[config.mk]
export PLATFORM = asap7
export DESIGN_NAME = keypad_scanner
export DESIGN_NICKNAME = d
export VERILOG_FILES = /design/src/rtl/keypad_scanner.sv
export SDC_FILE = /design/constraint.sdc
export NUM_CORES = 1
export LEC_CHECK = 0
export ABC_AREA = 1
export BUFFER_PORTS_ARGS = -buffer_cell BUFx2_ASAP7_75t_R
export CAP_MARGIN = 15
export CORE_MARGIN = 1.5
export CORE_UTILIZATION = 55
export CORNER = WC
export DETAILED_ROUTE_END_ITERATION = 16
export GPL_TIMING_DRIVEN = 0
export PLACE_DENSITY = 0.77
export SLEW_MARGIN = 10
export SYNTH_ARGS = -nofsm -noshare
export SYNTH_HDL_FRONTEND = slang
export SYNTH_SLANG_ARGS = --single-unit
[constraint.sdc]
# times in ps, capacitances in fF
create_clock -name clk -period 770 [get_ports clk]
set_clock_uncertainty 5 [all_clocks]
set_input_delay 77 -clock clk [delete_from_list [all_inputs] [get_ports clk]]
set_output_delay 77 -clock clk [all_outputs]
set_load 3 [all_outputs]
[src/rtl/keypad_scanner.sv]
// 4x4 matrix keypad scanner with frame-level debounce, hex key encoding and a 32-bit digit register.
// Optional auto-repeat of a held key is enabled by defining KEYPAD_REPEAT_EN.
module keypad_scanner #(
  parameter int SCAN_DIV       = 5000,
  parameter int DEBOUNCE_SCANS = 4,
  parameter int REPEAT_DELAY   = 32,
  parameter int REPEAT_RATE    = 8
) (
  input  logic        clk,
  input  logic        reset_n,
  input  logic [3:0]  col_n,
  input  logic        clear,
  output logic [3:0]  row_n,
  output logic        key_valid,
  output logic [3:0]  key_code,
  output logic        key_held,
  output logic [31:0] digits
);

  localparam int SLOT_W = $clog2(SCAN_DIV);
  localparam int STAB_W = $clog2(DEBOUNCE_SCANS + 1);
  localparam logic [SLOT_W-1:0] SLOT_LAST = SLOT_W'(SCAN_DIV - 1);
  localparam logic [STAB_W-1:0] STAB_MAX  = STAB_W'(DEBOUNCE_SCANS);

  typedef enum logic [1:0] {RES_NONE = 2'd0, RES_KEY = 2'd1, RES_MULTI = 2'd2} frame_res_t;
  typedef enum logic {ST_IDLE = 1'b0, ST_PRESSED = 1'b1} state_t;

  function automatic logic [2:0] count_low(input logic [3:0] v);
    count_low = {2'b00, v[0]} + {2'b00, v[1]} + {2'b00, v[2]} + {2'b00, v[3]};
  endfunction

  function automatic logic [1:0] low_index(input logic [3:0] v);
    if (v[0])      low_index = 2'd0;
    else if (v[1]) low_index = 2'd1;
    else if (v[2]) low_index = 2'd2;
    else           low_index = 2'd3;
  endfunction

  logic [3:0]        col_meta_r, col_sync_r;
  logic [SLOT_W-1:0] slot_cnt_r;
  logic [1:0]        row_idx_r;
  logic [3:0]        row_n_r;
  logic [1:0]        acc_cnt_r;
  logic [3:0]        acc_code_r;
  frame_res_t        prev_kind_r, frame_kind_s;
  logic [3:0]        prev_code_r, frame_code_s;
  logic [STAB_W-1:0] stab_r, stab_next_s;
  state_t            state_r, state_next_s;
  logic              key_valid_r, key_held_r;
  logic [3:0]        key_code_r;
  logic [31:0]       digits_r;

  logic              slot_last_s, frame_tick_s, same_s, debounced_s;
  logic              press_s, rep_fire_s, emit_s;
  logic [3:0]        col_low_s, row_code_s;
  logic [2:0]        row_pop_s, acc_sum_s;
  logic [1:0]        acc_sat_s;

  // Two-flop synchronizer; idles released so no phantom press follows reset.
  always_ff @(posedge clk) begin
    if (!reset_n) begin
      col_meta_r <= 4'hF;
      col_sync_r <= 4'hF;
    end else begin
      col_meta_r <= col_n;
      col_sync_r <= col_meta_r;
    end
  end

  // Slot timer and row rotation.
  always_ff @(posedge clk) begin
    if (!reset_n) begin
      slot_cnt_r <= '0;
      row_idx_r  <= 2'd0;
      row_n_r    <= 4'b1110;
    end else if (slot_last_s) begin
      slot_cnt_r <= '0;
      row_idx_r  <= row_idx_r + 2'd1;
      row_n_r    <= {row_n_r[2:0], row_n_r[3]};
    end else begin
      slot_cnt_r <= slot_cnt_r + SLOT_W'(1);
      row_idx_r  <= row_idx_r;
      row_n_r    <= row_n_r;
    end
  end

  // Per-row sample decode and whole-frame classification.
  always_comb begin
    slot_last_s  = (slot_cnt_r == SLOT_LAST);
    frame_tick_s = slot_last_s && (row_idx_r == 2'd3);
    col_low_s    = ~col_sync_r;
    row_pop_s    = count_low(col_low_s);
    row_code_s   = {row_idx_r, low_index(col_low_s)};
    acc_sum_s    = {1'b0, acc_cnt_r} + row_pop_s;
    acc_sat_s    = (acc_sum_s >= 3'd2) ? 2'd2 : acc_sum_s[1:0];
    frame_kind_s = RES_NONE;
    frame_code_s = 4'h0;
    if (acc_sat_s == 2'd0) begin
      frame_kind_s = RES_NONE;
    end else if (acc_sat_s == 2'd1) begin
      frame_kind_s = RES_KEY;
      frame_code_s = (row_pop_s == 3'd1) ? row_code_s : acc_code_r;
    end else begin
      frame_kind_s = RES_MULTI;
    end
    same_s      = (frame_kind_s == prev_kind_r) &&
                  ((frame_kind_s != RES_KEY) || (frame_code_s == prev_code_r));
    if (!same_s) begin
      stab_next_s = STAB_W'(1);
    end else if (stab_r == STAB_MAX) begin
      stab_next_s = STAB_MAX;
    end else begin
      stab_next_s = stab_r + STAB_W'(1);
    end
    debounced_s = frame_tick_s && (stab_next_s == STAB_MAX);
  end

  // Frame accumulator, restarted after every row-3 sample.
  always_ff @(posedge clk) begin
    if (!reset_n) begin
      acc_cnt_r  <= 2'd0;
      acc_code_r <= 4'h0;
    end else if (frame_tick_s) begin
      acc_cnt_r  <= 2'd0;
      acc_code_r <= 4'h0;
    end else if (slot_last_s) begin
      acc_cnt_r  <= acc_sat_s;
      acc_code_r <= (row_pop_s == 3'd1) ? row_code_s : acc_code_r;
    end else begin
      acc_cnt_r  <= acc_cnt_r;
      acc_code_r <= acc_code_r;
    end
  end

  // Stability counter against the previous frame result.
  always_ff @(posedge clk) begin
    if (!reset_n) begin
      prev_kind_r <= RES_NONE;
      prev_code_r <= 4'h0;
      stab_r      <= '0;
    end else if (frame_tick_s) begin
      prev_kind_r <= frame_kind_s;
      prev_code_r <= frame_code_s;
      stab_r      <= stab_next_s;
    end else begin
      prev_kind_r <= prev_kind_r;
      prev_code_r <= prev_code_r;
      stab_r      <= stab_r;
    end
  end

  // Press/release FSM next state; a new key is only accepted from IDLE.
  always_comb begin
    state_next_s = state_r;
    press_s      = 1'b0;
    case (state_r)
      ST_IDLE: begin
        if (debounced_s && (frame_kind_s == RES_KEY)) begin
          state_next_s = ST_PRESSED;
          press_s      = 1'b1;
        end else begin
          state_next_s = ST_IDLE;
        end
      end
      ST_PRESSED: begin
        if (debounced_s && (frame_kind_s == RES_NONE)) begin
          state_next_s = ST_IDLE;
        end else begin
          state_next_s = ST_PRESSED;
        end
      end
      default: state_next_s = ST_IDLE;
    endcase
  end

`ifdef KEYPAD_REPEAT_EN
  localparam int REP_MAX = (REPEAT_DELAY > REPEAT_RATE) ? REPEAT_DELAY : REPEAT_RATE;
  localparam int REP_W   = $clog2(REP_MAX + 1);
  localparam logic [REP_W-1:0] REP_DELAY_C = REP_W'(REPEAT_DELAY);
  localparam logic [REP_W-1:0] REP_RATE_C  = REP_W'(REPEAT_RATE);

  logic [REP_W-1:0] rep_cnt_r, rep_inc_s;
  logic             rep_first_r, rep_same_s;

  // Repeat decision: first repeat after REPEAT_DELAY frames, then every REPEAT_RATE.
  always_comb begin
    rep_inc_s  = rep_cnt_r + REP_W'(1);
    rep_same_s = debounced_s && (state_r == ST_PRESSED) &&
                 (frame_kind_s == RES_KEY) && (frame_code_s == key_code_r);
    if (!rep_same_s) begin
      rep_fire_s = 1'b0;
    end else if (rep_first_r) begin
      rep_fire_s = (rep_inc_s == REP_DELAY_C);
    end else begin
      rep_fire_s = (rep_inc_s == REP_RATE_C);
    end
  end

  // Repeat frame counter; any frame other than the debounced held key restarts the delay.
  always_ff @(posedge clk) begin
    if (!reset_n) begin
      rep_cnt_r   <= '0;
      rep_first_r <= 1'b1;
    end else if (press_s) begin
      rep_cnt_r   <= '0;
      rep_first_r <= 1'b1;
    end else if (frame_tick_s) begin
      if (rep_fire_s) begin
        rep_cnt_r   <= '0;
        rep_first_r <= 1'b0;
      end else if (rep_same_s) begin
        rep_cnt_r   <= rep_inc_s;
        rep_first_r <= rep_first_r;
      end else begin
        rep_cnt_r   <= '0;
        rep_first_r <= 1'b1;
      end
    end else begin
      rep_cnt_r   <= rep_cnt_r;
      rep_first_r <= rep_first_r;
    end
  end
`else
  logic [63:0] unused_repeat_cfg;
  assign unused_repeat_cfg = {REPEAT_DELAY, REPEAT_RATE};
  assign rep_fire_s = 1'b0;
`endif

  assign emit_s = press_s | rep_fire_s;

  // FSM state and key outputs.
  always_ff @(posedge clk) begin
    if (!reset_n) begin
      state_r     <= ST_IDLE;
      key_valid_r <= 1'b0;
      key_code_r  <= 4'h0;
      key_held_r  <= 1'b0;
    end else begin
      state_r     <= state_next_s;
      key_valid_r <= emit_s;
      key_code_r  <= press_s ? frame_code_s : key_code_r;
      key_held_r  <= (state_next_s == ST_PRESSED);
    end
  end

  // Digit shift register; clear wins over a simultaneous shift.
  always_ff @(posedge clk) begin
    if (!reset_n) begin
      digits_r <= 32'h0;
    end else if (clear) begin
      digits_r <= 32'h0;
    end else if (key_valid_r) begin
      digits_r <= {digits_r[27:0], key_code_r};
    end else begin
      digits_r <= digits_r;
    end
  end

  assign row_n     = row_n_r;
  assign key_valid = key_valid_r;
  assign key_code  = key_code_r;
  assign key_held  = key_held_r;
  assign digits    = digits_r;

endmodule

==> summary by stage, run 1 <==
Floorplanning
The die covers ~170 um^2. The floorplan step set the die height to 12.9 um. The initialized floorplan defines 36 standard-cell rows. The count of pins on the block boundary is around 50. In this run the standard cell core region covers slightly below 100 um^2. The die is between 10 and 15 um wide. The initial core utilization is 0.561.

Route
The number of violations reported at the end of detailed-routing iteration 0 is 37. The post-detailed-route via-to-cell ratio is about 6.3. The routed wire length on M3 is 458 um. The count of antenna-violating nets left after detailed routing is 0. After detailed routing, the M4 layer carries 71 um of wire.

Detailed routing inserted a total of roughly 3.6k vias. The average wire per cell in the routed design is 1.63 um. Summed over all layers, the routed wires come to 935 um. The residual DRC count is 0. The M2 layer wirelength in the final routing is 378 um.

The detailed-router iteration count before antenna repair is 3.

Yosys
Counting distinct cell types in the post-synthesis netlist gives 29. The number of nets in the synthesized netlist is 433. After synthesis the cells add up to 53.8 um^2. The synthesized area divided by synthesized cell count is 0.127 um^2. The post-synthesis instance total is approximately 430. For this run, the leading register cell type out of synthesis is DFFHQNx1. The share of the yosys chip area belonging to registers is 0.433. After synthesis, the share of flip-flops with an asynchronous set or reset is 0. The total of warnings raised by yosys is 1. After synthesis the netlist holds a flip-flop and latch count of 80.

Clock tree
The clock tree from TritonCTS is built. The clock transition at the registers of the reported paths is 71 ps. In this run the number of H-tree levels came out at 3. The CTS buffer count is 9. The root buffer selected by CTS is BUFx2. Counting along the longest clock path gives a buffer depth of 2.

The count of clock tree sinks is 80. Clock latency on the worst-skew pair, taken at its later pin, is 104 ps.

Critical path
The kind of end point of the critical path is a flop. The endpoint of the worst-slack reg-to-reg timing path is key_code[1]$_SDFFE_PN0P_. In this run the critical register-to-register path is launched from col_sync_r[3]$_SDFF_PN1_. The arrival time at the worst endpoint is 809 ps.

For flop-to-flop paths, the worst setup slack is about 35 ps. The worst register-to-register path has a depth of 16. The type of the worst setup path is reg -> reg. STA puts the critical path data required time at 844 ps. The highest fanout seen on the critical path is 10.

The worst setup path is launched from a flop. The worst setup path endpoint is key_code[1]$_SDFFE_PN0P_. In this run the worst setup path begins at col_sync_r[3]$_SDFF_PN1_.

STA
Measured against its own limit, the worst slew margin works out to 0.567. The number of slew-limit violations in the final report is 0. Dividing the final minimum period by the clock period gives 0.954. The routed design could run at a clock period as short as 735 ps. For the pin with the worst max-slew slack, the measured transition is 139 ps. The highest attainable clock frequency is approximately 1400 MHz. Setup violations remaining at the end of the flow were counted as 0. Setup repair after global routing left no endpoint under its margin.

The number of hold violations in the final report was 0. The total negative slack is 0 ps.

Global routing
The first global-routing pass estimated 1520 um of wire. Entering global routing, the biggest net connects 17 pins. The via count of the first global-routing pass is 3298. The global route total overflow is 0. The overall routing resource usage is 0.0701.

Run status
The flow ran to the end, and the final reports show no timing, DRC or antenna violations.

Layout
Relative to the synthesized area, the layout overhead comes to 16.0%. Of the cells placed in the final design, the portion with a size suffix greater than 1 is 0.420. Once layout is complete, the utilization of the core stands at 0.650. Fill cells in the final layout number 512.

The net total in the final layout is 503. The final instance area is 62.5 um^2. The antenna diode count is 0. The number of standard cells in the final layout excluding fillers is 572.

Placement
After detailed placement, the total cell area comes to 59.4 um^2. The number of placed instances, taps included, is 545. Routability-driven placement finished with a final weighted congestion of 0.554. The detailed placer's ending HPWL is 689 um. The count of input and output buffers is 48.

Power and ir drop
The ratio of total power to cell area is 2740 nW/um^2. The standby leakage power is about 0.87 uW. The worst vdd rail ir drop is 0.00134 V.

Flow run
The max capacitance violation total is 0.

Worst hold path
The min-delay analysis places its worst path in the category in -> reg.
-- stage by stage --
stage               total power [uW]  setup slack (ps)  hold WS (ps)
floorplan                        117              58.0          62.4
global placement                 119              5.39          64.0
detailed placement               119             -4.50          64.2
CTS                              171              10.0          16.9
global route                     177              1.92          9.30
finish                           171              35.2          18.8
-- what timing repair did --
action,in CTS,in global routing
gates cloned,0,1
hold buffers,5,0
pin swaps,1,2
hold endpoints to repair,6,0
endpoints found under the setup margin,4,4
setup buffers,3,2
gates resized for setup,0,1
-- area by class of cell --
type | instances | area, um^2 | area share
inverter | 84 | 3.78 | 0.0604
buffer | 24 | 2.06 | 0.0329
sequential | 80 | 23.3 | 0.373
tap | 72 | 2.10 | 0.0336
multi-input combinational | 238 | 24.9 | 0.399
clock inverter | 6 | 1.30 | 0.0208
clock buffer | 10 | 0.773 | 0.0124
timing repair buffer | 58 | 4.24 | 0.0679
-- synth_stat cells, types with 2 or more instances --
cell      number  share of area
AND2x2        17          0.028
AND2x4         4          0.011
OAI21x1       30          0.065
BUFx2         21          0.028
INVx2          2         0.0022
OR2x2          5         0.0081
AOI21x1        4         0.0087
OR3x1          2         0.0032
NAND3x1        6          0.018
INVx1         81          0.066
AO32x1         7          0.015
AO21x1        18          0.029
DFFHQNx1      80           0.43
AND3x1        15          0.024
NAND2x1       23          0.037
NOR2x1        20          0.032
XOR2x2         3         0.0089
OA21x2        70           0.13
NOR2x2         7          0.019
-- how the worst min path moves through the flow --
stage | to | cells past startpoint | startpoint
floorplan | col_sync_r[0]$_SDFF_PN1_ | 1 | col_meta_r[0]$_SDFF_PN1_
global placement | col_sync_r[0]$_SDFF_PN1_ | 1 | col_meta_r[0]$_SDFF_PN1_
detailed placement | col_sync_r[2]$_SDFF_PN1_ | 1 | col_meta_r[2]$_SDFF_PN1_
CTS | slot_cnt_r[1]$_SDFF_PP0_ | 3 | reset_n
global route | col_meta_r[0]$_SDFF_PN1_ | 3 | col_n[0]
finish | slot_cnt_r[1]$_SDFF_PP0_ | 3 | reset_n
-- critical path: stages, from the launching register on --
cell and delay (ps):
DFFHQNx1 104, FAx1 127, BUFx12f 53, INVx6 14, NOR2x2 35, OAI21x1 45, NOR2x2 29, BUFx6f 38
NAND3x1 30, NAND2x1 20, NAND2x1 22, OAI21x1 23, NAND3x1 31, NOR2x2 37, NAND3x2 43, OAI21x1 31
NOR2x2 17
-- registers in the layout, summed over array words and instances (netlist names), 4 cells and up --
register and flops:
key_code 4, prev_code_r 4, col_sync_r 4, row_n 4, col_meta_r 4, slot_cnt_r 13, digits 32, acc_code_r 4
-- kinds of logic (layout without fill, tap and decap cells) --
| family | after synthesis | count (layout) | synth area share |
|---|---|---|---|
| AO/OA/AOI/OAI | 131 | 131 | 0.255 |
| XOR/XNOR | 3 | 3 | 0.00894 |
| adder cells (fa/ha/maj) | 1 | 1 | 0.00379 |
| buffers and inverters | 108 | 182 | 0.108 |
| flip-flops | 80 | 80 | 0.433 |
| AND/OR/NAND/NOR | 102 | 103 | 0.190 |
-- power by group --
| group | switching, uW | internal [uW] |
|---|---|---|
| clock | 38.7 | 16.5 |
| sequential | 0.492 | 96.8 |
| combinational | 10.5 | 7.19 |
-- layout by cell type (no fill, tap or decap), types with 2 or more instances in the layout --
cell type / n
BUFx2: 87
INVx1: 81
DFFHQNx1: 80
OA21x2: 70
OAI21x1: 30
NAND2x1: 22
NOR2x1: 20
AO21x1: 18
AND2x2: 17
AND3x1: 15
NOR2x2: 7
AO32x1: 7
NAND3x1: 7
OR2x2: 5
AOI21x1: 4
AND2x4: 4
INVx6: 3
XOR2x2: 3
BUFx4f: 2
INVx2: 2
OR3x1: 2
CKINVDCx5p33: 2
-- layer usage --
layer,vias to the layer above,track usage,part of all wire
M1,1485,-,-
M2,1900,0.160,0.40
M3,157,0.142,0.49
M4,49,0.0225,0.076
M5,0,0.0165,0.029
M6,0,0,0
M7,-,0,0
Note: power is estimated with default switching activity, not from simulation.
==> run 2: changes to the inputs <==
PLACE_DENSITY = 0.75   (was 0.77)
==> run 2 against run 1 <==
Effect of this change:
- clock power is 20% higher
- cell area is 0.28% higher
- first-iteration DRC count is 51% higher
- die area stayed put
- critical endpoint is now key_code[0]$_SDFFE_PN0P_
- combinational power is 3% lower
- worst setup slack better by 8.8 ps
- core utilization is 0.18 points higher
- sequential power hardly changed
- count of clock-buffer cells in the layout is 2 higher
- global-route usage is 0.15 points higher
==> summary by stage, run 2 (same netlist as run 1, synthesis figures left out) <==
Run status
The run finished with clean final reports.

Layout
The share of layout cells above drive strength 1 was 0.420 (unchanged). The area taken by flip-flops and latches is 23.3 um^2 (unchanged). The end-of-flow core utilization was 0.652 (+0.00182). The number of standard cells in the final layout excluding fillers is 572 (unchanged). The flip-flop count of the largest register after layout came to 32 (unchanged). The antenna diode count came to 0 (unchanged). The fill cell total of the finished layout is 540 (+5.5%). The area used by multi-input combinational logic came to 24.7 um^2 (-0.88%). From synthesis to final layout, the design area changed by 16.4%. The net total in the final layout was 503 (unchanged). Leaving out fill and tap cells, the most frequent cells in the layout are 86 x BUFx2, 81 x INVx1, 80 x DFFHQNx1.

The library cell used most frequently in the layout, excluding fill and tap cells, is BUFx2.

Critical path
The type of the worst setup path is reg -> reg. The kind of end point of the critical path is a flop. The nature of the critical path startpoint is a flop.

The count of cell instances traversed by the critical path is 17 (+1). The arrival time at the worst endpoint is 798 ps (-11 ps). The family with the most delay on the worst path is simple AND/OR/NAND/NOR gates.

Walking the worst path, the cells encountered are FAx1 -> BUFx12 -> INVx6 -> NOR2x2 -> OAI21x1 -> NOR2x2 -> BUFx6f -> NAND3x1 -> NAND2x1 -> NAND2x1 -> OAI21x1 -> NAND3x1 -> NOR2x2 -> NAND3x2 -> BUFx6f -> OAI21x1 -> NOR2x2. In this design, the critical path's most frequently occurring cell is NOR2x2. The slowest cell on the critical path is DFFHQNx1.

The number of buffer and inverter stages on the critical path is 4 (+1). The length in cells of the worst reg-to-reg path was 17 (+1). The required time of the critical path is 842 ps (-2 ps). The critical path's largest stage delay is 115 ps (-11 ps). The highest fanout seen on the critical path was 10 (unchanged).

STA
The highest attainable clock frequency came to 1380 MHz (+1.2%). The number of slew-limit violations in the final report was 0 (unchanged). The shortest period the worst path allows is 726 ps (-8.81 ps). The number of hold violations in the final report was 0 (unchanged).

The final number of setup-violating endpoints is 0 (unchanged). The headroom to the max-slew limit is 0.570 (+0.00378). The actual transition at the worst max-transition pin came to 137 ps (-1.21 ps). Setup repair after global routing left no endpoint under its margin. The post-route clock period utilization came to 0.943 (-0.0114).

Route
The number of violations reported at the end of detailed-routing iteration 0 is 56 (+51%). The via count is 3564 (-0.75%). The average wire per cell in the routed design is 1.63 um (-0.43%). The detailed-router iteration count before antenna repair is 3 (unchanged). The post-detailed-route via-to-cell ratio is 6.23 (-0.75%). The residual DRC count came to 0 (unchanged). The count of antenna-violating nets left after detailed routing is 0 (unchanged). The total routed wirelength is 931 um (-0.43%).

Clock tree
The count of clock tree sinks is 80 (unchanged). The insertion delay of the later-clocked pin in the worst-skew pair came to 104 ps (about the same). The CTS buffer count came to 9 (unchanged).

The number of H-tree levels came to 3 (unchanged). The root buffer selected by CTS is BUFx2. The clock transition at the registers of the reported paths is 68 ps (-3 ps). The maximum clock insertion buffer count is 2 (unchanged).

TritonCTS built the clock tree.

Floorplanning
The die boundary height came to 12.9 um (unchanged). The initial core utilization was 0.561 (unchanged). The overall die area is 166 um^2 (unchanged). The number of placement rows came to 36 (unchanged).

The die width came to 12.9 um (unchanged). The area of the core is 96.1 um^2 (unchanged). The count of pins on the block boundary came to 49 (unchanged).

Worst hold path
The number of stages on the worst hold path is 3 (unchanged). The worst hold path belongs to the class in -> reg.

Global routing
The highest-utilization routing layer at the global route stage is M2. The global routing usage on M3 is 0.146 (+0.00404). The overall routing resource usage is 0.0715 (+0.00145). The global-route wire length before repair is 1570 um (+3.0%).

The via count of the first global-routing pass was 3415 (+3.5%). The M2 layer usage reported by global route came to 0.161 (+0.000627). The largest net degree at the start of global routing is 16 (-1). The global route total overflow was 0 (unchanged). The M4 track demand over resource was 0.0203 (-0.00215).

Flow run
The max capacitance violation total is 0 (unchanged).

Power and ir drop
The standby leakage power is 0.884 uW (+1.5%). The power consumption is 182 uW (+6.3%). The worst vdd rail ir drop is 0.00115 V (-14%).

The ratio of total power to cell area is 2900 nW/um^2 (+6.0%).

Placement
The number of cells in the design after placement came to 545 (unchanged). The routability congestion estimate from global placement is 0.549 (-0.92%). The count of input and output buffers is 48 (unchanged).

The detailed placer's ending HPWL is 691 um (+0.41%).
## run 2: repair_timing
item / in CTS / in global routing
endpoints found under the hold margin: 6 / 0
pin swaps: 1 / 3
gates resized for setup: 0 / 2
hold buffers: 5 / 0
setup buffers: 1 / 5
setup endpoints to repair: 4 / 4
## run 2: path summary, 6_finish.rpt
kind / from / endpoint / slack (ps)
setup / recovery: col_sync_r[1]$_SDFF_PN1_ / key_code[0]$_SDFFE_PN0P_ / 44
hold / removal: col_n[1] / col_meta_r[1]$_SDFF_PN1_ / 20
setup reg to reg: col_sync_r[1]$_SDFF_PN1_ / key_code[0]$_SDFFE_PN0P_ / 44
hold reg to reg: col_meta_r[1]$_SDFF_PN1_ / col_sync_r[1]$_SDFF_PN1_ / 55
## run 2: final cells by class
class | count | share of cell area
multi-input cells | 237 | 0.394
flip-flops and latches | 80 | 0.372
repair buffers | 59 | 0.0707
inverters | 84 | 0.0603
well taps | 72 | 0.0335
plain buffers | 24 | 0.0323
clock buffers | 12 | 0.0226
clock inverters | 4 | 0.0142
## run 2: power breakdown
group | switching [uW] | internal (uW) | total [uW]
combinational | 10.1 | 7.06 | 17.9
sequential | 0.521 | 96.8 | 97.5
clock | 37.5 | 29.1 | 66.6
## run 2: metal layers
layer  routed length, um  part of all wire
M4                    55             0.059
M5                    25             0.027
M6                     0                 0
M2                   394              0.42
M3                   455              0.49
M7                     0                 0
## run 2: tightest hold or removal path: cells and delay by family
family	cells	cell delay, ps
buffers and inverters	2	49
and+or+nand+nor	1	33
## run 2: per-stage QoR
stage | TNS [ps] | setup slack [ps] | instance area (um^2) | hold slack [ps]
floorplan | 0 | 58.0 | 53.8 | 62.4
global placement | 0 | 2.29 | 59.4 | 64.0
detailed placement | -22.7 | -5.98 | 59.4 | 63.9
CTS | 0 | 0.541 | 62.2 | 15.7
global route | 0 | 5.34 | 62.7 | 8.85
finish | 0 | 44.0 | 62.7 | 20.1
==> run 3: changes to the inputs <==
PLACE_DENSITY = 0.83   (was 0.75)
==> run 3 against run 2 <==
Effect of this change:
- cell area fell by 0.93%
- worst setup slack got worse by 5.4 ps
- total power fell by 2.2%
- clock power fell by 6.0%
- core utilization fell by 0.61 points
- fmax fell by 0.74%
- critical path depth fell by 1
- combinational power barely moved
- sequential cell count did not move
- highest routed layer unchanged
- routed wire length rose by 0.11%
==> summary by stage, run 3 (same netlist as run 1, synthesis figures left out) <==
Route
The residual DRC count is 0 (unchanged). The number of violations reported at the end of detailed-routing iteration 0 is 70 (+25%). The detailed-router iteration count before antenna repair is 2 (-1). The total routed wirelength is 932 um (+0.11%). The via count is 3619 (+1.5%). The average wire per cell in the routed design came to 1.63 um (+0.28%). The count of antenna-violating nets left after detailed routing is 0 (unchanged). The post-detailed-route via-to-cell ratio is 6.34 (+1.7%).

Layout
The end-of-flow core utilization is 0.646 (-0.00607). The signed area change from the synthesized netlist to the final layout is 15.3%. The library cells used most frequently in the layout, excluding fill and tap cells, are 88 x BUFx2, 81 x INVx1, 80 x DFFHQNx1. The flip-flop count of the largest register after layout was 32 (unchanged). The area used by multi-input combinational logic is 24.8 um^2 (+0.65%). The area taken by flip-flops and latches came to 23.3 um^2 (unchanged).

The antenna diode count was 0 (unchanged). The most common library cell in the layout ignoring fill and taps is BUFx2. The net total in the final layout is 502 (-0.20%). The fill cell total of the finished layout came to 509 (-5.7%).

The share of layout cells above drive strength 1 is 0.417 (-0.00317).

Critical path
The critical path is of the reg -> reg type. The arrival time at the worst endpoint is 824 ps (+25 ps). The required time of the critical path is 862 ps (+20 ps).

The kind of end point of the critical path is a flop. The highest fanout seen on the critical path is 10 (unchanged). The nature of the critical path startpoint is a flop.

Clock tree
The clock transition at the registers of the reported paths is 59 ps (-9 ps). The post-CTS resize count was 0 (unchanged). The count of clock tree sinks came to 80 (unchanged).

The number of H-tree levels is 3 (unchanged). The maximum clock insertion buffer count is 2 (unchanged). The insertion delay of the later-clocked pin in the worst-skew pair is 101 ps (-2 ps). The CTS buffer count was 9 (unchanged).

The clock tree from TritonCTS is built. The root buffer cell chosen for the clock tree is BUFx2.

STA
The actual transition at the worst max-transition pin was 138 ps (+0.315 ps). The total negative slack is 0 ps (unchanged). Setup repair after global routing left no endpoint under its margin. The number of hold violations in the final report came to 0 (unchanged). The post-route clock period utilization is 0.950 (+0.00703). The shortest period the worst path allows was 731 ps (+5.42 ps). The headroom to the max-slew limit is 0.569 (-0.000982).

The final number of setup-violating endpoints was 0 (unchanged). The number of slew-limit violations in the final report is 0 (unchanged). The highest attainable clock frequency came to 1370 MHz (-0.74%).

Floorplanning
The overall die area is 166 um^2 (unchanged). The count of pins on the block boundary is 49 (unchanged). The die boundary height was 12.9 um (unchanged).

The initial core utilization came to 0.561 (unchanged). The die width is 12.9 um (unchanged). The number of placement rows came to 36 (unchanged). The area of the core is 96.1 um^2 (unchanged).

Global routing
The via count of the first global-routing pass is 3494 (+2.3%). The global-route wire length before repair was 1550 um (-1.4%). The largest net degree at the start of global routing is 13 (-3).

The overall routing resource usage is 0.0718 (+0.000261). The global route total overflow is 0 (unchanged).

Flow run
The max capacitance violation total is 0 (unchanged).

Power and ir drop
The worst vdd rail ir drop is 0.00151 V (+31%). The standby leakage power came to 0.876 uW (-0.94%). The ratio of total power to cell area is 2870 nW/um^2 (-1.3%).

Worst hold path
In this run the worst hold path is classified as in -> reg.

Placement
The count of input and output buffers is 48 (unchanged). The routability congestion estimate from global placement is 0.571 (+4.1%). The detailed placer's ending HPWL is 701 um (+1.3%).

Run status
The flow ran to the end, and the final reports show no timing, DRC or antenna violations.
## run 3: cell types whose count changed in the layout (fill, tap and decap cells not counted), sizes merged
cell     before  now
BUF          95   97
CKINVDC       2    0
INV          86   84
NAND3         7    8
## run 3: power breakdown
part | switching (uW) | internal [uW]
registers | 0.524 | 96.6
logic | 10.3 | 7.10
clock network | 31.5 | 31.0
## run 3: final cells by class
cell class | count | share of cell area
Inverter | 84 | 0.0608
Sequential cell | 80 | 0.376
Timing Repair Buffer | 57 | 0.0672
Buffer | 24 | 0.0331
Clock buffer | 16 | 0.0289
Tap cell | 72 | 0.0338
Multi-Input combinational cell | 238 | 0.400
## run 3: worst paths after layout
kind,startpoint,end,slack [ps],cells after the start
max,col_sync_r[1]$_SDFF_PN1_,key_valid$_SDFF_PN0_,39,16
min reg2reg,col_meta_r[3]$_SDFF_PN1_,col_sync_r[3]$_SDFF_PN1_,62,1
max reg2reg,col_sync_r[1]$_SDFF_PN1_,key_valid$_SDFF_PN0_,39,16
min,reset_n,row_idx_r[0]$_SDFFE_PN0P_,24,3
## run 3: layer usage
layer | vias up | wire length (um) | GRT usage
M5 | 0 | 21 | 0.0207
M4 | 48 | 57 | 0.0256
M2 | 1945 | 376 | 0.150
M3 | 143 | 477 | 0.152
M6 | 0 | 0 | 0
M7 | - | 0 | 0
M1 | 1483 | - | -
## run 3: what timing repair did
| action | CTS | global route |
|---|---|---|
| endpoints found under the hold margin | 6 | 0 |
| endpoints found under the setup margin | 4 | 4 |
| pin swaps | 1 | 3 |
| gates cloned | 0 | 1 |
| setup buffers | 1 | 3 |
| hold buffers | 5 | 0 |
## run 3: worst max-delay path, cell delays in order, from the launching register on
cell,delay (ps)
DFFHQNx1,110
FAx1,121
BUFx12f,52
INVx6,14
NOR2x2,35
OAI21x1,46
NOR2x2,30
BUFx6f,39
NAND3x1,30
NAND2x1,20
NAND2x1,21
OAI21x1,21
NAND3x1,31
NOR2x2,35
NAND3x1,56
BUFx2,46
NOR2x1,13
## run 3: metrics by stage
step	total power (uW)	setup WS [ps]	hold WS [ps]	cells	area [um^2]
after floorplan	117	58.0	62.4	425	53.8
after global placement	119	7.04	63.4	545	59.4
after detailed placement	119	-2.29	63.0	545	59.4
after CTS	178	11.4	22.3	567	61.7
after global routing	183	4.94	14.4	571	62.1
final	178	38.6	24.0	571	62.1
